`config.mk`:
```
export PLATFORM = asap7
export DESIGN_NAME = multicycle_ctrl
export DESIGN_NICKNAME = d
export VERILOG_FILES = /design/src/rtl/multicycle_ctrl.sv
export SDC_FILE = /design/constraint.sdc
export NUM_CORES = 1
export LEC_CHECK = 0
export BUFFER_PORTS_ARGS = -buffer_cell BUFx2_ASAP7_75t_R
export CORE_ASPECT_RATIO = 1.5
export CORE_MARGIN = 1
export CORE_UTILIZATION = 35
export CORNER = WC
export CTS_CLUSTER_DIAMETER = 40
export DETAILED_ROUTE_END_ITERATION = 8
export PLACE_DENSITY_LB_ADDON = 0.12
export SETUP_SLACK_MARGIN = 50.0
export SKIP_LAST_GASP = 1
export SYNTH_ARGS = -nofsm -noshare
export SYNTH_HDL_FRONTEND = slang
export SYNTH_SLANG_ARGS = --single-unit
```
`constraint.sdc`:
```
# times in ps, capacitances in fF
create_clock -name clk -period 400 [get_ports clk]
set_input_delay 60 -clock clk [delete_from_list [all_inputs] [get_ports clk]]
set_output_delay 60 -clock clk [all_outputs]
set_load 1 [all_outputs]
```
`src/rtl/multicycle_ctrl.sv`:
```
// multicycle_ctrl: control FSM for the multicycle RV32 core.
// Sequences each instruction through fetch, decode, execute, memory and
// writeback over a single shared memory port. It stalls on mem_ready in the
// request states. All outputs are combinational from the state register and
// the decode inputs.
//
// Ports:
//   clk, rst            clock (rising edge), asynchronous active-low reset
//   opcode/func3/func7_5 instruction fields from the instruction register
//   zero                ALUResult == 0 from the datapath
//   mem_ready           memory completed the current request this cycle
//   mem_req/AdrSrc/MemWrite                memory port control
//   IRWrite/PCWrite/RegWrite               architectural write strobes
//   ALUSrcA/ALUSrcB/ResultSrc/ALUControl   datapath selects and ALU operation
//   instr_done          one-cycle pulse in the final cycle of an instruction
//   illegal             high while trapped
module multicycle_ctrl (
  input  logic       clk,
  input  logic       rst,
  input  logic [6:0] opcode,
  input  logic [2:0] func3,
  input  logic       func7_5,
  input  logic       zero,
  input  logic       mem_ready,
  output logic       mem_req,
  output logic       AdrSrc,
  output logic       MemWrite,
  output logic       IRWrite,
  output logic       PCWrite,
  output logic       RegWrite,
  output logic [1:0] ALUSrcA,
  output logic [1:0] ALUSrcB,
  output logic [1:0] ResultSrc,
  output logic [2:0] ALUControl,
  output logic       instr_done,
  output logic       illegal
);

  localparam logic [6:0] OP_LOAD  = 7'b0000011;
  localparam logic [6:0] OP_STORE = 7'b0100011;
  localparam logic [6:0] OP_R     = 7'b0110011;
  localparam logic [6:0] OP_I     = 7'b0010011;
  localparam logic [6:0] OP_LUI   = 7'b0110111;
  localparam logic [6:0] OP_BR    = 7'b1100011;
  localparam logic [6:0] OP_JAL   = 7'b1101111;

  typedef enum logic [3:0] {
    S_FETCH    = 4'd0,
    S_DECODE   = 4'd1,
    S_MEMADR   = 4'd2,
    S_MEMREAD  = 4'd3,
    S_MEMWB    = 4'd4,
    S_MEMWRITE = 4'd5,
    S_EXECR    = 4'd6,
    S_EXECI    = 4'd7,
    S_ALUWB    = 4'd8,
    S_BRANCH   = 4'd9,
    S_JAL      = 4'd10,
    S_TRAP     = 4'd11
  } state_t;

  state_t state, state_nxt;

  logic [2:0] alu_dec;
  logic       alu_bad;
  logic       req_s, mw_s, irw_s, pcw_s, rw_s, done_s;

  // ALU operation decode from func3 (sub only for R-type with func7_5)
  always_comb begin
    alu_dec = 3'b000;
    alu_bad = 1'b0;
    case (func3)
      3'b000:  alu_dec = (opcode == OP_R && func7_5) ? 3'b001 : 3'b000;
      3'b010:  alu_dec = 3'b101;
      3'b100:  alu_dec = 3'b110;
      3'b110:  alu_dec = 3'b011;
      3'b111:  alu_dec = 3'b010;
      3'b101:  alu_dec = 3'b111;
      default: alu_bad = 1'b1;
    endcase
  end

  // State register
  always_ff @(posedge clk or negedge rst) begin
    if (!rst) state <= S_FETCH;
    else      state <= state_nxt;
  end

  // Next state and per-state outputs
  always_comb begin
    state_nxt  = state;
    req_s      = 1'b0;
    AdrSrc     = 1'b0;
    mw_s       = 1'b0;
    irw_s      = 1'b0;
    pcw_s      = 1'b0;
    rw_s       = 1'b0;
    done_s     = 1'b0;
    ALUSrcA    = 2'b00;
    ALUSrcB    = 2'b00;
    ResultSrc  = 2'b00;
    ALUControl = 3'b000;
    illegal    = 1'b0;
    case (state)
      S_FETCH: begin
        req_s     = 1'b1;
        ALUSrcB   = 2'b10;
        ResultSrc = 2'b10;
        if (mem_ready) begin
          irw_s     = 1'b1;
          pcw_s     = 1'b1;
          state_nxt = S_DECODE;
        end
      end
      S_DECODE: begin
        // Branch/jump target computed early into ALUOut
        ALUSrcA = 2'b01;
        ALUSrcB = 2'b01;
        case (opcode)
          OP_LOAD, OP_STORE: state_nxt = S_MEMADR;
          OP_R:              state_nxt = S_EXECR;
          OP_I, OP_LUI:      state_nxt = S_EXECI;
          OP_BR:             state_nxt = S_BRANCH;
          OP_JAL:            state_nxt = S_JAL;
          default:           state_nxt = S_TRAP;
        endcase
      end
      S_MEMADR: begin
        ALUSrcA   = 2'b10;
        ALUSrcB   = 2'b01;
        state_nxt = (opcode == OP_STORE) ? S_MEMWRITE : S_MEMREAD;
      end
      S_MEMREAD: begin
        req_s  = 1'b1;
        AdrSrc = 1'b1;
        if (mem_ready) state_nxt = S_MEMWB;
      end
      S_MEMWB: begin
        ResultSrc = 2'b01;
        rw_s      = 1'b1;
        done_s    = 1'b1;
        state_nxt = S_FETCH;
      end
      S_MEMWRITE: begin
        req_s  = 1'b1;
        AdrSrc = 1'b1;
        mw_s   = 1'b1;
        if (mem_ready) begin
          done_s    = 1'b1;
          state_nxt = S_FETCH;
        end
      end
      S_EXECR: begin
        ALUSrcA    = 2'b10;
        ALUControl = alu_dec;
        state_nxt  = alu_bad ? S_TRAP : S_ALUWB;
      end
      S_EXECI: begin
        ALUSrcA = 2'b10;
        ALUSrcB = 2'b01;
        // lui passes the immediate straight through; its func3 bits are data
        if (opcode == OP_LUI) begin
          ALUControl = 3'b100;
          state_nxt  = S_ALUWB;
        end else begin
          ALUControl = alu_dec;
          state_nxt  = alu_bad ? S_TRAP : S_ALUWB;
        end
      end
      S_ALUWB: begin
        rw_s      = 1'b1;
        done_s    = 1'b1;
        state_nxt = S_FETCH;
      end
      S_BRANCH: begin
        ALUSrcA    = 2'b10;
        ALUControl = 3'b001;
        case (func3)
          3'b000: begin
            pcw_s     = zero;
            done_s    = 1'b1;
            state_nxt = S_FETCH;
          end
          3'b001: begin
            pcw_s     = ~zero;
            done_s    = 1'b1;
            state_nxt = S_FETCH;
          end
          default: state_nxt = S_TRAP;
        endcase
      end
      S_JAL: begin
        ALUSrcA   = 2'b01;
        ALUSrcB   = 2'b10;
        pcw_s     = 1'b1;
        state_nxt = S_ALUWB;
      end
      S_TRAP: begin
        illegal = 1'b1;
      end
      default: state_nxt = S_FETCH;
    endcase
  end

  // Strobes are suppressed while reset is asserted
  assign mem_req    = req_s  & rst;
  assign MemWrite   = mw_s   & rst;
  assign IRWrite    = irw_s  & rst;
  assign PCWrite    = pcw_s  & rst;
  assign RegWrite   = rw_s   & rst;
  assign instr_done = done_s & rst;

endmodule

```
## Word level (Yosys, flattened, before mapping)

Cells that the tools add are included.
W data, S select, Z words.

| word-level totals | value |
|---|---|
| register bits | 4 |
| bits in latches | 0 |
| RAM bits | 0 |
| memory bits (read-only) | 0 |
| bits of input ports | 15 |
| output and inout bits | 17 |
| memories | 0 |

| operators by class | value |
|---|---|
| $add $sub $neg | 0 |
| multipliers | 0 |
| div/mod/pow operators | 0 |
| $lt $le $gt $ge | 0 |
| equality and inequality tests | 27 |
| shift-type cells | 0 |
| mux-type cells | 27 |
| bitwise operators | 8 |
| reduce and logical (&&, ||, !) cells | 15 |

Operators with widths:

| kind | number |
|---|---|
| $pmux W4 S10 | 1 |
| $eq A7 B6 Y1 const B | 3 |
| $pmux W4 S5 | 1 |
| $pmux W3 S6 | 1 |
| $eq A4 B3 Y1 const B | 4 |
| $eq A4 B4 Y1 const B | 4 |
| $mux W4 | 4 |
| $eq A7 B7 Y1 const B | 2 |
| $reduce_or A2 Y1 | 7 |
| $eq A3 B3 Y1 const B | 4 |
| $pmux W2 S2 | 3 |
| $mux W1 | 9 |
| $pmux W3 S3 | 1 |
| $eq A4 B2 Y1 const B | 2 |
| $eq A7 B2 Y1 const B | 1 |
| $eq A7 B5 Y1 const B | 1 |
| $and A1 B1 Y1 | 6 |
| $mux W3 | 2 |
| $ne A2 B2 Y1 const B | 3 |
| $pmux W1 S3 | 2 |
| $reduce_or A3 Y1 | 2 |
| $reduce_or A6 Y1 | 1 |
| $eq A4 B1 Y1 const B | 1 |
| $logic_not A4 Y1 | 1 |
| 9 further kinds | 11 |

## Logic depth before layout (Yosys ltp)

Gate-level depths: netlist of the first run.

| depth | value |
|---|---|
| word-level depth | 6 |
| depth in mapped cells | 6 |
| mapped depth without buffers | 5 |

## Worst setup path before layout of the first run

No wires, ideal clock.

| timing | value |
|---|---|
| path kind | reg-to-reg |
| start point | register state[1] |
| end point | register state[1] |
| data arrival time | 340.3 ps |
| data required time | 365.6 ps |
| path slack | 25.2 ps |
| cell stages (with the launch flop) | 6 |
| buffers on the path | 0 |
| cells stage by stage | DFFASRHQNx1 INVx1 AND3x1 OA21x2 AND3x1 OA33x2 |

| on the way | value |
|---|---|
| cells in the longest elaborated chain, start to end | 3 |
| elaborated cells on any way between the ends | 16 |

Ends and longest elaborated chain:

| item | line | RTL |
|---|---|---|
| start, declared | 62 | `state_t state, state_nxt;` |
| start signal, assigned | 86 | `else state <= state_nxt;` |
| $eq A4 B2 Y1, or another cell as far along | 104 | `case (state)` |
| $ne A2 B2 Y1 (no source line) or $not A1 Y1 (tied branches) | - |  |
| $reduce_and A4 Y1 (no source line) | - |  |

Parallel ways exist; a longest one is shown, timed or not.
A chain may end at the register's enable or synchronous reset.

## Final worst setup path of the first run

| timing | value |
|---|---|
| start point | register state[0] |
| end point | output port PCWrite |

| on the way | value |
|---|---|
| cells in the longest elaborated chain, start to end | 3 |
| elaborated cells on any way between the ends | 5 |

Ends and longest elaborated chain:

| item | line | RTL |
|---|---|---|
| $eq A4 B4 Y1 or $logic_not A4 Y1 (tied branches) | 104 |  |
| $pmux W1 S3 (*) | 104 |  |
| $and A1 B1 Y1 (*) | 209 | `assign PCWrite = pcw_s & rst;` |
| end, declared | 29 | `output logic PCWrite,` |

Every way passes the cells marked *; elsewhere a longest branch is shown, timed or not.

==> summary.md, run 1 <==
| Metric | Value |
|---|---|
| Tot Pwr | roughly 0.25 mW |
| Yosys synthesis warning count | 1 |
| Post-route insts no fill | 239 |
| DR vias/cell | approximately 5.5 |
| Mapped cell area | 11.8 um^2 |
| # DRC | 0 |
| Hold Violations, Final | 0 |
| Final Max Tran Viols | 0 |
| HP Class | input port to asynchronous set/reset pin |
| Initial core utilization | 0.358 |
| Setup-failing EPs final | 12 |
| Worst reg2reg path endpoint | state[2] |
| Slew @ Worst Pin | just over 90 ps |
| Grt ovf | 0 |
| RePlAce Congestion | roughly 0.51 |
| TritonCTS Buffers | 3 |
| R2R Setup Slk | -8 ps |
| N_diodes | 0 |
| Largest net degree at the start of global routing | 10 |
| Die area | about 61 um^2 |
| DR pass1 iterations | 2 |
| Global-route wire length before repair | around 550 um |
| Slew Limit Headroom | 0.708 |
| WL/cell | 1.39 um |
| Final WL | ~330 um |
| RSZ-0062 raised after global routing | yes |
| Ports | 32 |
| Sequential area share after synthesis | 0.129 |
| Clk_skew | 2.30 ps |
| Max Buffers Root-to-Sink | 2 |
| Initial DRC count | 32 |
| Skew-Pair Late Insertion Delay | 49 ps |
| Period utilisation layout | 1.04 |
| Largest register FFs | 4 |
| Element type at the critical path end | primary output |
| Final Hold Slack | between 10 and 15 ps |
| Family with the most delay on the worst path | flip-flops |
| Arrival time worst endpoint | around 360 ps |
| Fraction of layout cells with a size suffix above 1 | 0.567 |
| CP required | 340 ps |
| Status | complete, but fails checks |
| Dpl cell area | about 16 um^2 |
| Worst-path clk slew | between 10 and 15 ps |
| Core ar. | ~33 um^2 |
| Setup TNS | -94.8 ps |
| Pre-CTS WS | about 1.6 ps |
| Die Y | ~9 um |
| Top flop regs | state (4) |
| Max stage delay cell, worst path | DFFASRHQNx1 |
| Cells after synthesis | 119 |
| Max FO, Critical Path | 5 |
| HPWL Detailed | 259 um |
| H-tree depth | 1 |
| Max Cap Viol | 0 |
| Commonest non-fill, non-tap cell in the layout | BUFx2 |
| Netlist cell types | 26 |
| Die W | a little under 7 um |
| Sink Count | 4 |
| Hold-fix buffers, CTS | 0 |
| Crit path cell chain | INVx2 -> AND4x1 -> AND2x2 -> AO21x1 -> AO21x1 -> BUFx3 |
| PwrDens | around 13000 nW/um^2 |
| CTS tree | done |
| Critical path launch point type | register |
| Via count | about 1300 |
| Area Overhead vs Synth | 66.0% |
| Critical path buffers and inverters | 2 |
| Lkg Pwr | around 270 nW |
| RR Startpoint | state[1] |
| Peak supply drop | a little over 4000 uV |
| Worst path most repeated cell | AO21x1 |
| Cell count after placement | 211 |
| Final std cell area, no fill | approximately 20 um^2 |
| Nets | ~200 |
| Crit path kind | register to primary output |
| Violated checks | setup timing |
| Row count | 26 |
| Port bufs | 31 |
| Largest register by flop count | state |
| Fmax achieved | 2.40 GHz |
| Mean post-synth cell area | about 0.099 um^2 |
| Vias in the first global route | roughly 1300 |
| Period minus WS final | around 420 ps |
| Clock root buffer | BUFx2 |
| Flops & latches, synth | 4 |
| Fin util | 0.594 |
| Tot GR Track Use | 0.0703 |
| PnR worst setup slack | -15.9 ps |
| Antenna viol nets, final | 0 |
| Setup crit start | state[0] |
| Reg2reg path depth | 7 |
| Most frequent cells in the layout | BUFx2, BUFx3, AO21x1, AND3x1 |
| Worst path max stage delay | about 120 ps |
-- timing repair --
action,4_1_cts,5_1_grt
resized for setup,36,10
setup endpoints to repair,21,21
setup buffers,21,4
pin swaps,18,11
-- cell type report --
| cell class | count | area (um^2) |
|---|---|---|
| Timing Repair Buffer | 68 | 6.02 |
| Tie cell | 4 | 0.175 |
| Inverter | 15 | 0.773 |
| Tap cell | 52 | 1.52 |
| Sequential cell | 4 | 1.52 |
| Fill cell | 216 | 13.4 |
| Clock buffer | 3 | 0.219 |
| Multi-Input combinational cell | 93 | 9.36 |
-- cell families after synthesis --
| kind of cell | count (synthesis) | share of synthesized area |
|---|---|---|
| simple gates | 59 | 0.455 |
| xor+xnor | 3 | 0.0408 |
| buf+inv | 21 | 0.0952 |
| other cells | 1 | 0.00371 |
| flops | 4 | 0.129 |
| compound gates | 31 | 0.277 |
-- cells in the mapped netlist (all sizes together) --
library cell | count | area [um^2]
OAI21 | 1 | 0.117
AO21 | 15 | 1.31
AND3 | 15 | 1.31
OR3 | 7 | 0.612
XOR2 | 3 | 0.481
AND5 | 1 | 0.117
OAI22 | 1 | 0.146
INV | 15 | 0.671
AO31 | 1 | 0.233
AND4 | 3 | 0.306
NAND2 | 6 | 0.525
OR5 | 2 | 0.233
BUF | 6 | 0.452
OR4 | 5 | 0.510
AOI21 | 1 | 0.117
OA33 | 1 | 0.146
OA21 | 6 | 0.612
OA211 | 3 | 0.350
AND2 | 9 | 0.787
DFFASRHQN | 4 | 1.52
NOR2 | 7 | 0.612
AO32 | 2 | 0.233
OR2 | 4 | 0.350
TIEHI | 1 | 0.0437
-- layer usage --
| metal | global-route usage | vias to the layer above | routed length, um |
|---|---|---|---|
| M7 | 0 | - | 0 |
| M6 | 0 | 0 | 0 |
| M5 | 0.0228 | 0 | 13 |
| M4 | 0.0171 | 14 | 24 |
| M3 | 0.176 | 54 | 196 |
| M2 | 0.115 | 692 | 99 |
| M1 | - | 557 | - |
-- how the worst max path moves through the flow --
stage | endpoint | slack [ps] | cells past startpoint
after global placement | state[0] | 7 | 5
after detailed placement | state[0] | 2 | 5
final | PCWrite | -16 | 6
after global routing | PCWrite | -29 | 6
after floorplan | state[0] | 34 | 5
after CTS | PCWrite | -14 | 6
-- report_power, final --
group | switching [mW] | internal (mW)
registers | 0.00605 | 0.0170
logic | 0.0875 | 0.132
clock network | 0.00325 | 0.00585
total | 0.0968 | 0.154
Note: power is estimated with default switching activity, not from simulation.
==> run 2, diff against run 1 <==
--- a/config.mk
+++ b/config.mk
@@ -12,7 +12,7 @@
 export CORNER = WC
 export CTS_CLUSTER_DIAMETER = 40
 export DETAILED_ROUTE_END_ITERATION = 8
-export PLACE_DENSITY_LB_ADDON = 0.12
+export PLACE_DENSITY = 0.64
 export SETUP_SLACK_MARGIN = 50.0
 export SKIP_LAST_GASP = 1
 export SYNTH_ARGS = -nofsm -noshare
==> constraint.sdc (replaced) <==
# times in ps, capacitances in fF
create_clock -name clk -period 340 [get_ports clk]
set_input_delay 51 -clock clk [delete_from_list [all_inputs] [get_ports clk]]
set_output_delay 51 -clock clk [all_outputs]
set_load 1 [all_outputs]
==> summary.md, run 2 (synthesis gave the netlist of run 1 again) <==
| Metric | Value |
|---|---|
| Critical path launch point type | register |
| DR pass1 iterations | 3 |
| Die W | 6.74 um |
| Final std cell area, no fill | 21.2 um^2 |
| Initial DRC count | 35 |
| Ports | 32 |
| N_diodes | 0 |
| Area of the multi-input gates | between 9 and 10 um^2 |
| TritonCTS Buffers | 3 |
| Antenna viol nets, final | 0 |
| Nets | between 200 and 250 |
| Global-route wire length before repair | between 500 and 600 um |
| Row count | 26 |
| Tot GR Track Use | 0.0702 |
| R2R Setup Slk | -60 ps |
| Post-route insts no fill | 256 |
| Status | complete, but fails checks |
| Hold-fix buffers, CTS | 0 |
| Skew-Pair Late Insertion Delay | 48 ps |
| Period minus WS final | 407 ps |
| HP Class | input port to asynchronous set/reset pin |
| Fraction of layout cells with a size suffix above 1 | 0.598 |
| Worst-path clk slew | 13 ps |
| Max FO, Critical Path | 3 |
| Worst reg2reg path endpoint | state[0] |
| Crit path kind | register to primary output |
| Max Buffers Root-to-Sink | 2 |
| RR Startpoint | state[3] |
| Fmax achieved | roughly 2.5 GHz |
| Largest register FFs | 4 |
| Peak supply drop | around 6700 uV |
| Max Cap Viol | 0 |
| Arrival time worst endpoint | roughly 360 ps |
| Initial core utilization | 0.358 |
| # DRC | 0 |
| Grt ovf | 0 |
| Setup-failing EPs final | 21 |
| Via count | 1355 |
| Slew @ Worst Pin | 60.2 ps |
| Area Overhead vs Synth | 79.6% |
| CTS tree | done |
| RePlAce Congestion | approximately 0.49 |
| Clock root buffer | BUFx2 |
| Largest net degree at the start of global routing | 10 |
| HPWL Detailed | between 200 and 300 um |
| Core ar. | roughly 33 um^2 |
| Clk_skew | ~1.9 ps |
| FILL cells | between 150 and 200 |
| CP required | 289 ps |
| Period utilisation layout | 1.20 |
| Dpl cell area | ~18 um^2 |
| Cell count after placement | between 200 and 250 |
| H-tree depth | 1 |
| RSZ-0062 raised after global routing | yes |
| PnR worst setup slack | -67.3 ps |
| Sink Count | 4 |
| Lkg Pwr | approximately 300 nW |
| WL M2 | 102 um |
| Commonest non-fill, non-tap cell in the layout | BUFx2 |
| Final WL | 339 um |
| DR vias/cell | 5.29 |
| WL/cell | roughly 1.3 um |
| Final Hold Slack | between 2 and 2.5 ps |
| Element type at the critical path end | primary output |
| Reg2reg path depth | 7 |
| Die area | about 61 um^2 |
| Violated checks | setup timing |
| Largest register by flop count | state |
| Routed wl M3 | 202 um |
| Hold Violations, Final | 0 |
| Die Y | approximately 9.1 um |
| Final Max Tran Viols | 0 |
| Top flop regs | state (4) |
| PwrDens | roughly 15000 nW/um^2 |
| Slew Limit Headroom | 0.812 |
| Port bufs | 31 |
| M4 wire len | approximately 22 um |
| Vias in the first global route | roughly 1400 |
| Most frequent cells in the layout | BUFx2, BUFx3, AO21x1 |
| FF+latch area | 1.52 um^2 |
run 2: area by class of cell:
cell class,instances,share of cell area
clock buffers,3,0.0103
flip-flops and latches,4,0.0716
tie cells,4,0.00826
inverters,15,0.0351
multi-input cells,93,0.450
repair buffers,85,0.353
well taps,52,0.0716
run 2: worst max-delay path by stage:
stage                               end     start  depth (start not counted)  slack, ps
after floorplan                state[0]  state[0]                          5        -20
after global placement         state[1]  state[3]                          6        -22
after detailed placement  ALUControl[0]  state[0]                          5        -22
after CTS                 ALUControl[0]  state[0]                          5        -68
after global routing         instr_done  state[3]                          6        -75
final                           mem_req  state[0]                          6        -67
run 2: power breakdown:
group	internal, mW	switching, mW
registers	0.0200	0.00378
clock network	0.00688	0.00360
logic	0.181	0.113
run 2: critical path, cell delays in order (launching register included):
cell	delay, ps
DFFASRHQNx1	101
BUFx3	40
XOR2x2	52
BUFx6f	26
NOR2x1	11
OA211x2	48
BUFx3	29
run 2: what timing repair did:
| action | 4_1_cts | 5_1_grt |
|---|---|---|
| setup buffers | 16 | 7 |
| endpoints found under the setup margin | 21 | 21 |
| gates resized for setup | 42 | 4 |
| hold endpoints to repair | 0 | 0 |
| pin swaps | 18 | 12 |
run 2: metrics by stage:
| stage | setup TNS, ps | util | setup slack, ps | total power, mW |
|---|---|---|---|---|
| after floorplan | -61.4 | - | -20.0 | 0.168 |
| after global placement | -174 | 0.546 | -21.6 | 0.241 |
| after detailed placement | -194 | 0.546 | -22.5 | 0.244 |
| after CTS | -992 | 0.622 | -68.4 | 0.314 |
| after global routing | -1210 | 0.642 | -74.8 | 0.340 |
| final | -1035 | 0.642 | -67.3 | 0.328 |
run 2: routing by layer:
metal / global-route usage / share of wire / vias up
M7: 0 / 0 / -
M6: 0 / 0 / 0
M5: 0.0221 / 0.035 / 0
M4: 0.0142 / 0.065 / 11
M3: 0.178 / 0.60 / 62
M2: 0.116 / 0.30 / 691
M1: - / - / 591
